## config.mk

```make
export PLATFORM = asap7
export DESIGN_NAME = norm_row_collector_flat
export DESIGN_NICKNAME = d
export VERILOG_FILES = /design/src/rtl/norm_row_collector_if.sv /design/src/rtl/norm_row_collector.sv /design/src/flat_wrapper.sv
export SDC_FILE = /design/constraint.sdc
export NUM_CORES = 1
export LEC_CHECK = 0
export ABC_CLOCK_PERIOD_IN_PS = 320
export BUFFER_PORTS_ARGS = -buffer_cell BUFx2_ASAP7_75t_R
export CAP_MARGIN = 0
export CORE_MARGIN = 1
export CORE_UTILIZATION = 39
export CORNER = TC
export CTS_CLUSTER_DIAMETER = 25
export DETAILED_ROUTE_END_ITERATION = 16
export GPL_TIMING_DRIVEN = 0
export SLEW_MARGIN = 20
export SYNTH_ARGS = -nofsm -noshare
export SYNTH_HDL_FRONTEND = slang
export SYNTH_SLANG_ARGS = --single-unit
```

## constraint.sdc

```tcl
# times in ps, capacitances in fF
create_clock -name clk -period 320 [get_ports clk]
set_input_delay 80 -clock clk [delete_from_list [all_inputs] [get_ports clk]]
set_output_delay 80 -clock clk [all_outputs]
set_load 1 [all_outputs]
```

## src/rtl/norm_row_collector_if.sv

```systemverilog
// Stream bundle between the normalizer, the row collector and its consumer.
// The normalizer side (norm_valid, psum_norm_1, psum_norm_2) has no ready:
// every beat with norm_valid high is consumed.
// The row side is valid/ready. A row transfers on any rising edge where
// row_valid && row_ready. row_valid never depends on row_ready, and
// row_data is held stable while row_valid && !row_ready.
interface norm_row_collector_if #(
   parameter int BW_PSUM = 11,
   parameter int COL     = 8
);
   logic                       norm_valid;
   logic [BW_PSUM-1:0]         psum_norm_1;
   logic [BW_PSUM-1:0]         psum_norm_2;
   logic [2*COL*BW_PSUM-1:0]   row_data;
   logic                       row_valid;
   logic                       row_ready;

   // Environment view: drives the normalizer beats and the downstream accept.
   modport master (
      output norm_valid, psum_norm_1, psum_norm_2, row_ready,
      input  row_data, row_valid
   );

   // Collector view.
   modport slave (
      input  norm_valid, psum_norm_1, psum_norm_2, row_ready,
      output row_data, row_valid
   );
endinterface

```

## src/rtl/norm_row_collector.sv

```systemverilog
// norm_row_collector: assembles per-beat normalized elements from two cores
// into full rows. Core-1 lanes fill the low half of a row and core-2 lanes
// fill the high half. Completed rows are queued in a small FIFO and offered
// downstream over valid/ready. The normalizer cannot be stalled, so a row
// that arrives while the FIFO is full is dropped, and a sticky overflow
// flag records the drop.
// Optional build macro NORM_ROW_COLLECTOR_ROWCNT_EN adds a 16-bit row_count
// output that counts rows accepted into the FIFO. clr_ovf clears it.
// The interface parameters must match BW_PSUM/COL of this module.
module norm_row_collector #(
   parameter int BW_PSUM = 11,
   parameter int COL     = 8,
   parameter int DEPTH   = 4
) (
   input  logic                 clk,
   input  logic                 rst_n,
   norm_row_collector_if.slave  bus,
   input  logic                 flush,
   input  logic                 clr_ovf,
   output logic                 busy,
   output logic                 overflow
`ifdef NORM_ROW_COLLECTOR_ROWCNT_EN
   ,
   output logic [15:0]          row_count
`endif
);

   localparam int RW = 2 * COL * BW_PSUM;
   localparam int LW = (COL > 1) ? $clog2(COL) : 1;
   localparam int PW = $clog2(DEPTH);
   localparam int CW = PW + 1;

   localparam logic [LW-1:0] LAST_LANE = LW'(COL - 1);
   localparam logic [CW-1:0] DEPTH_C   = CW'(DEPTH);

   // Assembly state
   logic [LW-1:0] lane_q, lane_d;
   logic [RW-1:0] asm_q, asm_d;

   // Row FIFO state
   logic [RW-1:0] mem_q [DEPTH];
   logic [PW-1:0] wr_ptr_q, wr_ptr_d;
   logic [PW-1:0] rd_ptr_q, rd_ptr_d;
   logic [CW-1:0] count_q, count_d;

   // Sticky drop flag
   logic          ovf_q, ovf_d;

   // Per-cycle decode
   logic          beat;
   logic          complete;
   logic          push;
   logic          pop;
   logic          full;
   logic          accept;
   logic          drop;
   logic [RW-1:0] row_cur;

   assign beat     = bus.norm_valid;
   assign complete = beat && (lane_q == LAST_LANE);
   // A flush only pushes if there is something in the row: either lanes
   // already collected or a beat landing in this same cycle. A flush on the
   // completing beat folds into that single push.
   assign push     = complete || (flush && ((lane_q != '0) || beat));
   assign full     = (count_q == DEPTH_C);
   assign pop      = (count_q != '0) && bus.row_ready;
   // A pop in the same cycle frees the head slot, so a full FIFO can still
   // take the new row. The write slot equals the slot being read out.
   assign accept   = push && (!full || pop);
   assign drop     = push && full && !pop;

   // Current row including this cycle's beat. Lanes not yet written hold
   // zero because the assembly register is cleared after every push.
   always_comb begin
      row_cur = asm_q;
      if (beat) begin
         for (int k = 0; k < COL; k++) begin
            if (lane_q == LW'(k)) begin
               row_cur[k*BW_PSUM +: BW_PSUM]       = bus.psum_norm_1;
               row_cur[(COL+k)*BW_PSUM +: BW_PSUM] = bus.psum_norm_2;
            end
         end
      end
   end

   // Next lane index and assembly contents; both restart after any push,
   // including a dropped one.
   always_comb begin
      lane_d = lane_q;
      asm_d  = asm_q;
      if (push) begin
         lane_d = '0;
         asm_d  = '0;
      end else if (beat) begin
         lane_d = lane_q + LW'(1);
         asm_d  = row_cur;
      end
   end

   // FIFO pointer and occupancy update.
   always_comb begin
      wr_ptr_d = wr_ptr_q;
      rd_ptr_d = rd_ptr_q;
      count_d  = count_q;
      if (accept) begin
         wr_ptr_d = wr_ptr_q + PW'(1);
      end
      if (pop) begin
         rd_ptr_d = rd_ptr_q + PW'(1);
      end
      if (accept && !pop) begin
         count_d = count_q + CW'(1);
      end else if (!accept && pop) begin
         count_d = count_q - CW'(1);
      end
   end

   // Overflow flag: a drop outranks a clear in the same cycle.
   always_comb begin
      ovf_d = ovf_q;
      if (drop) begin
         ovf_d = 1'b1;
      end else if (clr_ovf) begin
         ovf_d = 1'b0;
      end
   end

   // Assembly, pointer and flag registers.
   always_ff @(posedge clk or negedge rst_n) begin
      if (!rst_n) begin
         lane_q   <= '0;
         asm_q    <= '0;
         wr_ptr_q <= '0;
         rd_ptr_q <= '0;
         count_q  <= '0;
         ovf_q    <= 1'b0;
      end else begin
         lane_q   <= lane_d;
         asm_q    <= asm_d;
         wr_ptr_q <= wr_ptr_d;
         rd_ptr_q <= rd_ptr_d;
         count_q  <= count_d;
         ovf_q    <= ovf_d;
      end
   end

   // Row storage. It is cleared on reset so that row_data reads zero
   // out of reset.
   always_ff @(posedge clk or negedge rst_n) begin
      if (!rst_n) begin
         for (int i = 0; i < DEPTH; i++) begin
            mem_q[i] <= '0;
         end
      end else if (accept) begin
         mem_q[wr_ptr_q] <= row_cur;
      end
   end

`ifdef NORM_ROW_COLLECTOR_ROWCNT_EN
   logic [15:0] rc_q, rc_d;

   // Accepted-row counter: clr_ovf restarts it, and an accept in the
   // clearing cycle counts as the first row.
   always_comb begin
      rc_d = rc_q;
      if (clr_ovf) begin
         rc_d = accept ? 16'd1 : 16'd0;
      end else if (accept) begin
         rc_d = rc_q + 16'd1;
      end
   end

   // Accepted-row counter register.
   always_ff @(posedge clk or negedge rst_n) begin
      if (!rst_n) begin
         rc_q <= '0;
      end else begin
         rc_q <= rc_d;
      end
   end

   assign row_count = rc_q;
`endif

   assign bus.row_data  = mem_q[rd_ptr_q];
   assign bus.row_valid = (count_q != '0);
   assign busy          = (lane_q != '0);
   assign overflow      = ovf_q;

endmodule

```

## src/flat_wrapper.sv

```systemverilog
// flat-port wrapper written by rule: the top's interface ports become plain ports
module norm_row_collector_flat 
#(
   parameter int BW_PSUM = 11,
   parameter int COL     = 8,
   parameter int DEPTH   = 4
)
  (clk, rst_n, flush, clr_ovf, busy, overflow, bus_norm_valid, bus_psum_norm_1, bus_psum_norm_2, bus_row_ready, bus_row_data, bus_row_valid);
  norm_row_collector_if #(.BW_PSUM(BW_PSUM), .COL(COL)) bus_i ();
  input  logic clk;
  input  logic rst_n;
  input  logic flush;
  input  logic clr_ovf;
  output logic busy;
  output logic overflow;
  input wire logic [$bits(bus_i.norm_valid)-1:0] bus_norm_valid;
  input wire logic [$bits(bus_i.psum_norm_1)-1:0] bus_psum_norm_1;
  input wire logic [$bits(bus_i.psum_norm_2)-1:0] bus_psum_norm_2;
  input wire logic [$bits(bus_i.row_ready)-1:0] bus_row_ready;
  output wire logic [$bits(bus_i.row_data)-1:0] bus_row_data;
  output wire logic [$bits(bus_i.row_valid)-1:0] bus_row_valid;
  assign bus_i.norm_valid = bus_norm_valid;
  assign bus_i.psum_norm_1 = bus_psum_norm_1;
  assign bus_i.psum_norm_2 = bus_psum_norm_2;
  assign bus_i.row_ready = bus_row_ready;
  assign bus_row_data = bus_i.row_data;
  assign bus_row_valid = bus_i.row_valid;
  norm_row_collector #(.BW_PSUM(BW_PSUM), .COL(COL), .DEPTH(DEPTH)) u_core (.clk(clk), .rst_n(rst_n), .bus(bus_i), .flush(flush), .clr_ovf(clr_ovf), .busy(busy), .overflow(overflow));
endmodule
```

==> reports/metrics.csv, run 1 <==
metric,value,unit
hold_path_class,in2reg,
synth.avg_cell_area,0.144,sq um
grt_pass1_wl,25800,um
endpoint,bus_row_data[115],
nets,5861,
synth_comb_area_leader,compound AO/OA/AOI/OAI gates,
fin_crit,449,ps
async_flop_share,1.00,
place_congestion,0.579,
maxCapViolations,0,
power.density,22300,nW/um^2
synth_xor_area_frac,0.000723,
drtIter0Drc,950,
die-area,1880,sq um
grtUsageTotal,0.112,
wl_per_cell,2.86,um
cp.required,240,ps
startpoint_type,flop,
synth-compound-area-share,0.242,
fin_tns_setup,-65781,ps
antenna_left,0,
synthAdderAreaFrac,0,
synthTopCellsByArea,"DFFASRHQNx1 51%, NAND2x1 12%, OA21x2 11%",
clkSinkCount,891,
final_max_slew_viol_count,0,
synth-simple-area-share,0.170,
regToRegSetupSlack,-85,ps
cts_tree,built,
r2r-start,u_core.lane_q[2]$_DFFE_PN0P_,
start_util,0.393,
cp-startpoint,u_core.rd_ptr_q[0]$_DFFE_PN0P_,
leakage,0.563,uW
synth_ff_type,DFFASRHQNx1,
p_int,11500,uW
fin_crit_sh,1.40,
pwr-share-seq,0.359,
dp_hpwl,12400,um
vdd_drop_max,0.00669,V
place_ws,-113,ps
numCtsBuffers,49,
grt_pass1_vias,40814,
areaGrowthSynthToFinish,18.4,%
post-route-drc-count,0,
dp.cells,6126,
hold_ws,15.2,ps
clkSlewWorstSetupHoldPaths,17,ps
setup_slack,-129,ps
reg2reg_to,u_core.mem_q[686]$_DFFE_PN0P_,
instances_no_fill,6250,
pwr-share-clk,0.142,
gr-total-overflow,0,
num_vias,47434,
io_pins,207,
cts_root_buf,BUFx8,
grt_start_max_net_pins,77,
die_w,43.3,um
drive_above_1_share,0.313,
yosys.area.top_type,DFFASRHQNx1,
port_buffers,205,
skew,13.3,ps
hold_viol,0,
drtPass1Iterations,4,
ys_seq_area_frac,0.507,
pwr-share-comb,0.499,
switchingPower,6080,uW
crit_fanout,10,
diodes,0,
insertion_delay,110,ps
outcome,"complete, but fails checks",
worstSetupPathType,reg2out,
power.total,17600,uW
vias_per_cell,7.59,
yosysMostFrequentCell,NAND2x1,
coreArea,1690,sq um
rows,152,
max_freq,2230,MHz
ys_types,32,
tightest_slew,216,ps
synth_cells,4637,
rr_worst_depth,10,
routed_wl,17900,um
yosys_warnings,1,
fillCellCount,8565,
synthesis.area,666,sq um
die_y,43.3,um
cp-end-kind,primary output,
violations,setup timing,
ys_ff_latch,891,
slew_headroom,0.326,
report.final.setup_viol,1085,
htreeDepth,2,
yosys.area.top_type_share,0.507,
rsz0062_at_grt,true,
worst_ep_arrival_time,369,ps
clock_path_buffers,3,
synth_commonest_cells,"928 x NAND2x1, 891 x DFFASRHQNx1, 749 x OA21x2",
switching_share,0.346,
repair_timing:
action,4_1_cts,5_1_grt
setup buffers,4,14
setup endpoints to repair,1034,1091
gates cloned,10,5
pin swaps,2,3
hold endpoints to repair,28,0
hold buffers,5,0
gates resized for setup,317,93
metrics by stage:
| step | instance area, sq um | utilization |
|---|---|---|
| after floorplan | 719 | - |
| after global routing | 788 | 0.465 |
| after CTS | 782 | 0.462 |
| final | 788 | 0.465 |
| after global placement | 745 | 0.440 |
| after detailed placement | 751 | 0.443 |
flip-flops by register name (all words and copies together) (netlist names):
signal / cells
u_core.mem_q: 704
u_core.count_q: 3
u_core.rd_ptr_q: 2
u_core.asm_q: 176
u_core.overflow: 1
u_core.wr_ptr_q: 2
u_core.lane_q: 3
worst min-delay path by stage:
stage,from,to,slack (ps),cells past startpoint
after detailed placement,u_core.mem_q[47]$_DFFE_PN0P_,u_core.mem_q[47]$_DFFE_PN0P_,70,2
after global routing,bus_norm_valid,u_core.lane_q[0]$_DFFE_PN0P_,4,3
after CTS,bus_norm_valid,u_core.lane_q[1]$_DFFE_PN0P_,2,3
final,bus_norm_valid,u_core.lane_q[0]$_DFFE_PN0P_,15,3
after global placement,u_core.mem_q[531]$_DFFE_PN0P_,u_core.mem_q[531]$_DFFE_PN0P_,70,2
after floorplan,rst_n,u_core.asm_q[0]$_DFFE_PN0P_,59,0
power groups by stage:
stage,clock network [uW],registers [uW],logic [uW]
CTS,2520,6310,8600
finish,2500,6310,8770
floorplan,0,6280,6310
global route,2610,6400,9220
detailed placement,0,6380,8080
global placement,0,6490,8030
metal layers:
metal / vias up / wire (um) / global-route usage
M7: - / 0 / 0
M6: 0 / 0 / 0
M5: 2 / 313 / 0.0140
M4: 242 / 1770 / 0.0220
M3: 2753 / 8760 / 0.227
M2: 27910 / 7050 / 0.287
M1: 16527 / - / -
logic make-up (layout without fill, tap and decap cells):
| logic type | after synthesis | in the layout |
|---|---|---|
| compound gates | 1576 | 1576 |
| other cells | 1 | 891 |
| buf+inv | 873 | 1215 |
| flops | 891 | 891 |
| xor+xnor | 3 | 3 |
| simple gates | 1293 | 1293 |
critical path, stage by stage (launching register included):
cell and delay [ps]:
DFFASRHQNx1 60, BUFx6f 28, BUFx12f 21, BUFx12f 31, BUFx12f 19, OA211x2 31, AO21x1 28, BUFx3 21
final cells by class:
class | count | area, sq um | area share
clock inverter | 4 | 0.408 | 0.000518
timing repair buffer | 255 | 26.8 | 0.0340
tap | 381 | 11.1 | 0.0141
tie | 891 | 39.0 | 0.0495
sequential | 891 | 338 | 0.429
buffer | 354 | 46.6 | 0.0591
inverter | 519 | 22.9 | 0.0290
multi-input combinational | 2872 | 283 | 0.359
clock buffer | 83 | 20.5 | 0.0260
cells in the final DEF, fill, tap and decap left out, types with 4 or more instances in the layout:
cell / count
AND2x2: 45
AND3x1: 8
AND4x1: 4
AO21x1: 459
AO21x2: 29
AO22x1: 154
BUFx10: 9
BUFx12f: 88
BUFx16f: 46
BUFx2: 334
BUFx24: 13
BUFx3: 90
BUFx4f: 23
BUFx6f: 70
BUFx8: 19
DFFASRHQNx1: 891
INVx1: 517
NAND2x1: 800
NAND2x2: 128
NOR2x1: 288
NOR2x2: 4
OA211x2: 177
OA21x2: 749
OR3x1: 5
OR5x1: 5
TIEHIx1: 891
(Power assumes the default switching activity.)
==> inputs of run 2 (changes only) <==
--- a/config.mk
+++ b/config.mk
@@ -5,7 +5,7 @@
 export SDC_FILE = /design/constraint.sdc
 export NUM_CORES = 1
 export LEC_CHECK = 0
-export ABC_CLOCK_PERIOD_IN_PS = 320
+export ABC_CLOCK_PERIOD_IN_PS = 490
 export BUFFER_PORTS_ARGS = -buffer_cell BUFx2_ASAP7_75t_R
 export CAP_MARGIN = 0
 export CORE_MARGIN = 1
==> constraint.sdc (replaced) <==
# times in ps, capacitances in fF
create_clock -name clk -period 490 [get_ports clk]
set_input_delay 122.5 -clock clk [delete_from_list [all_inputs] [get_ports clk]]
set_output_delay 122.5 -clock clk [all_outputs]
set_load 1 [all_outputs]
==> reports/metrics.csv, run 2 (synthesized netlist as in run 1, its figures left out) <==
metric,value,unit,change
coreArea,1690,sq um,unchanged
gr-total-overflow,0,,unchanged
crit_path_frequent_cell,BUFx12f,,
layout_commonest_cell,NAND2x1,,
hold_ws,19.0,ps,+3.83 ps
wl_m3,8610,um,-1.7%
die-area,1880,sq um,unchanged
hold_buffers,0,,-5
tightest_slew,193,ps,-22.2 ps
crit_chain,BUFx6f > BUFx12f > BUFx12f > BUFx12f > NOR2x1 > AO21x1 > AO21x2 > BUFx3,,
worst_ep_arrival_time,371,ps,+2 ps
hold_viol,0,,unchanged
report.final.setup_viol,16,,-99%
start_util,0.393,,unchanged
vias_per_cell,7.56,,-0.35%
grt_start_max_net_pins,81,,+5.2%
leakage,0.533,uW,-5.4%
layout_common_cells,"926 x NAND2x1, 891 x DFFASRHQNx1, 891 x TIEHIx1",,
grt_pass1_wl,25700,um,-0.38%
diodes,0,,unchanged
regMostFlops,u_core.mem_q,,
cts_tree,built,,
pwr-share-clk,0.145,,+0.003
rows,152,,unchanged
grtUsageTotal,0.111,,-0.000878
insertion_delay,111,ps,about the same
grt_pass1_vias,40626,,-0.46%
regToRegSetupSlack,76,ps,+161 ps
dp_hpwl,12300,um,-0.53%
drive_above_1_share,0.290,,-0.0231
skew,12.5,ps,-0.800 ps
areaGrowthSynthToFinish,16.0,%,
pwr-share-comb,0.495,,-0.004
io_pins,207,,unchanged
clock_path_buffers,3,,unchanged
routed_wl,17800,um,-0.58%
fin_crit,493,ps,
drtPass1Iterations,4,,unchanged
cts_root_buf,BUFx8,,
die_y,43.3,um,unchanged
largest_reg_flops,704,,unchanged
crit_slowest_cell,DFFASRHQNx1,,
crit_fanout,10,,unchanged
slew_headroom,0.395,,+0.0695
r2r-start,u_core.lane_q[0]$_DFFE_PN0P_,,
wl_m4,1820,um,+3.1%
cp.required,368,ps,+128 ps
nets,5844,,-0.29%
cp-startpoint,u_core.rd_ptr_q[0]$_DFFE_PN0P_,,
worstSetupPathType,reg2out,,
place_congestion,0.576,,-0.52%
worst-path-buf-inv,5,,unchanged
vdd_drop_max,0.00412,V,-38%
slowest_delay,60,ps,about the same
maxCapViolations,0,,unchanged
reg.largest.list,"u_core.mem_q: 704 flops, u_core.asm_q: 176 flops",,
power.density,14600,nW/um^2,-34%
clkSlewWorstSetupHoldPaths,16,ps,about the same
clkSinkCount,891,,unchanged
wl_per_cell,2.85,um,-0.39%
cp-end-kind,primary output,,
p_int,7400,uW,-36%
pwr-share-seq,0.360,,about the same
violations,setup timing,,
path_delay_family,buffers and inverters,,
drtIter0Drc,1007,,+6.0%
switching_share,0.345,,-0.000579
port_buffers,205,,unchanged
fin_tns_setup,-17.0,ps,+65764 ps
post-route-drc-count,0,,unchanged
fin_crit_sh,1.01,,
startpoint_type,flop,,
num_vias,47179,,-0.54%
antenna_left,0,,unchanged
final_max_slew_viol_count,0,,unchanged
max_freq,2030,MHz,
rsz0062_at_grt,true,,
die_w,43.3,um,unchanged
setup_slack,-3.22,ps,+125 ps
wl_m2,7030,um,-0.38%
hold_path_class,in2async,,
htreeDepth,2,,unchanged
numCtsBuffers,50,,+2.0%
switchingPower,3900,uW,-36%
outcome,"complete, but fails checks",,
==> run 2: changes by cell type in the layout (fill, tap and decap cells not counted), sizes merged <==
cell	delta
BUF	-19
CKINVDC	+1
INV	+6
==> run 2: layout make-up <==
class	instances	area [sq um]
clock buffer	82	20.3
timing repair buffer	237	25.2
inverter	519	22.8
tie	891	39.0
clock inverter	11	1.20
tap	381	11.1
sequential	891	338
fill	8554	921
multi-input combinational	2872	276
buffer	354	39.6
==> run 2: worst register-to-register path, stage delays in order (launching register included) <==
cell         delay, ps
DFFASRHQNx1         57
BUFx3               29
AND2x4              25
AO32x1              32
BUFx3               26
OR5x1               47
BUFx3               37
BUFx4f              54
BUFx6f              39
NAND2x1             20
OA21x2              23
==> run 2: path summary, 6_finish.rpt <==
path	to	cells past startpoint
setup reg to reg	u_core.mem_q[691]$_DFFE_PN0P_	10
hold / removal	u_core.mem_q[544]$_DFFE_PN0P_	1
min in group clk	u_core.overflow$_DFFE_PN0P_	3
hold reg to reg	u_core.mem_q[701]$_DFFE_PN0P_	2
max in group asynchronous	u_core.mem_q[660]$_DFFE_PN0P_	5
setup / recovery	bus_row_data[84]	8
==> run 2: metrics by stage <==
stage	cells	cell area [sq um]	util	setup WS, ps	total power [uW]
floorplan	5527	705	-	97.2	8050
global placement	6113	731	0.432	-1446	9310
detailed placement	6126	737	0.435	13.5	9270
CTS	6228	766	0.453	-12.5	11200
global route	6238	773	0.456	-17.3	11700
finish	6238	773	0.456	-3.22	11300
==> run 2: what timing repair did <==
action	CTS	global route
setup buffers	2	2
setup endpoints to repair	176	176
resized for setup	271	143
cloned	7	8
pin swaps	2	4
==> run 2: routing by layer <==
layer / vias to the layer above / global-route usage / part of all wire
M1: 16498 / - / -
M2: 27580 / 0.285 / 0.39
M3: 2832 / 0.223 / 0.48
M4: 267 / 0.0247 / 0.10
M5: 2 / 0.0134 / 0.018
M6: 0 / 0 / 0
M7: - / 0 / 0
==> run 2: power by group through the flow <==
stage	Sequential (uW)	Combinational, uW	Clock [uW]
2_1_floorplan	4040	4000	0
3_3_place_gp	4180	5130	0
3_5_place_dp	4110	5160	0
4_1_cts	4060	5430	1660
5_1_grt	4120	5880	1720
6_report	4060	5600	1640
==> inputs of run 3 (changes only) <==
--- a/config.mk
+++ b/config.mk
@@ -14,6 +14,7 @@
 export CTS_CLUSTER_DIAMETER = 25
 export DETAILED_ROUTE_END_ITERATION = 16
 export GPL_TIMING_DRIVEN = 0
+export SETUP_SLACK_MARGIN = 10.0
 export SLEW_MARGIN = 20
 export SYNTH_ARGS = -nofsm -noshare
 export SYNTH_HDL_FRONTEND = slang
==> reports/metrics.csv, run 3 (synthesized netlist as in run 1, its figures left out) <==
metric,value,unit,change
fin_crit,492,ps,-0.795 ps
cts_root_buf,BUFx8,,
post-route-drc-count,0,,unchanged
hold_path_class,in2async,,
dp.cells,6126,,unchanged
skew,13.9,ps,+1.37 ps
cp.required,368,ps,about the same
design_area,771,sq um,-0.16%
worstSetupPathType,reg2out,,
start_util,0.393,,unchanged
htreeDepth,2,,unchanged
vias_per_cell,7.54,,-0.26%
areaGrowthSynthToFinish,15.9,%,
dp_hpwl,12300,um,unchanged
fillCellCount,8556,,+0.023%
slowest_delay,60,ps,about the same
die-area,1880,sq um,unchanged
reg.largest.list,"u_core.mem_q: 704 flops, u_core.asm_q: 176 flops",,
cp-end-kind,primary output,,
hold_buffers,0,,unchanged
layout_common_cells,"928 x NAND2x1, 891 x DFFASRHQNx1, 891 x TIEHIx1",,
final_max_slew_viol_count,0,,unchanged
power.density,14600,nW/um^2,-0.11%
clock_path_buffers,3,,unchanged
drtIter0Drc,986,,-2.1%
grt_pass1_wl,25700,um,unchanged
largest_reg_flops,704,,unchanged
worst_ep_arrival_time,370,ps,about the same
report.final.setup_viol,11,,-5
rsz0062_at_grt,true,,
reg2reg_to,u_core.mem_q[691]$_DFFE_PN0P_,,
nets,5841,,-0.051%
crit_chain,BUFx6f > BUFx12f > BUFx12f > BUFx12f > NOR2x1 > AO21x1 > AO21x2 > BUFx3,,
rr_worst_depth,10,,unchanged
slew_headroom,0.367,,-0.0288
crit_fanout,10,,unchanged
clkSlewWorstSetupHoldPaths,16,ps,about the same
outcome,"complete, but fails checks",,
gr-total-overflow,0,,unchanged
port_buffers,205,,unchanged
antenna_left,0,,unchanged
place_area,737,sq um,unchanged
layout_commonest_cell,NAND2x1,,
r2r-start,u_core.lane_q[2]$_DFFE_PN0P_,,
hold_viol,0,,unchanged
grtUsageTotal,0.111,,unchanged
power.total,11300,uW,-0.27%
clkSinkCount,891,,unchanged
grt_pass1_vias,40621,,-0.012%
die_y,43.3,um,unchanged
crit_path_frequent_cell,BUFx12f,,
vdd_drop_max,0.00412,V,-0.17%
io_pins,207,,unchanged
crit_slowest_cell,DFFASRHQNx1,,
num_vias,47034,,-0.31%
die_w,43.3,um,unchanged
insertion_delay,111,ps,about the same
fin_crit_sh,1.00,,-0.00162
drive_above_1_share,0.289,,-0.000706
maxCapViolations,0,,unchanged
setup_slack,-2.43,ps,+0.795 ps
diodes,0,,unchanged
startpoint_type,flop,,
coreArea,1690,sq um,unchanged
max_freq,2030,MHz,+0.16%
grt_start_max_net_pins,81,,unchanged
leakage,0.531,uW,-0.36%
wl_per_cell,2.84,um,-0.28%
drtPass1Iterations,4,,unchanged
numCtsBuffers,50,,unchanged
routed_wl,17700,um,-0.33%
rows,152,,unchanged
place_congestion,0.576,,unchanged
cts_tree,built,,
regToRegSetupSlack,74,ps,-2 ps
regMostFlops,u_core.mem_q,,
violations,setup timing,,
tightest_slew,203,ps,+9.21 ps
instances_no_fill,6235,,-0.048%
==> run 3: cell types whose count changed in the layout (fill, tap and decap cells not counted), sizes merged <==
| cell | change |
|---|---|
| BUF | -3 |
==> run 3: stage by stage <==
step	util	worst slack, ps	setup TNS [ps]	hold slack [ps]
2_1_floorplan	-	97.2	0	68.4
3_3_place_gp	0.432	-1446	-1185160	70.1
3_5_place_dp	0.435	13.5	0	70.0
4_1_cts	0.453	-12.5	-1513	12.2
5_1_grt	0.456	-17.3	-2070	14.7
6_report	0.456	-2.43	-11.5	19.3
==> run 3: worst max-delay path, delay by kind of cell, from the launching register on <==
kind	cells	cell delay, ps
flip-flops	1	60
buffers and inverters	5	121
AO/OA/AOI/OAI	2	54
AND/OR/NAND/NOR	1	14
==> run 3: power breakdown <==
part	total (uW)	internal, uW	leakage, uW	switching [uW]
registers	4060	3350	0.157	710
clock network	1640	866	0.0322	776
logic	5570	3160	0.342	2410
==> run 3: how the worst max path moves through the flow <==
stage                                   startpoint                             to  depth (start not counted)
floorplan                           bus_norm_valid  u_core.mem_q[444]$_DFFE_PN0P_                         10
global placement                             rst_n  u_core.mem_q[656]$_DFFE_PN0P_                          1
detailed placement  u_core.rd_ptr_q[0]$_DFFE_PN0P_              bus_row_data[113]                          8
CTS                 u_core.rd_ptr_q[0]$_DFFE_PN0P_              bus_row_data[110]                          6
global route        u_core.rd_ptr_q[0]$_DFFE_PN0P_               bus_row_data[56]                          7
finish              u_core.rd_ptr_q[0]$_DFFE_PN0P_               bus_row_data[84]                          8
==> run 3: timing repair <==
action	4_1_cts	5_1_grt
setup endpoints to repair	176	176
pin swaps	5	8
gates cloned	7	4
setup buffers	2	3
gates resized for setup	274	127
endpoints found under the hold margin	0	0
==> run 3: layout make-up <==
class                   instances  area [sq um]  area share
flip-flops and latches        891           338       0.438
multi-input cells            2872           276       0.357
plain buffers                 354          39.4      0.0510
tie cells                     891          39.0      0.0505
repair buffers                234          24.4      0.0316
inverters                     519          22.8      0.0295
clock buffers                  82          20.3      0.0263
well taps                     381          11.1      0.0144
clock inverters                11          1.20     0.00155
==> run 3: metal layers <==
layer | wire length (um) | up-vias | track usage
M7 | 0 | - | 0
M3 | 8600 | 2830 | 0.223
M4 | 1800 | 256 | 0.0247
M6 | 0 | 0 | 0
M2 | 7020 | 27454 | 0.285
M1 | - | 16492 | -
M5 | 317 | 2 | 0.0135
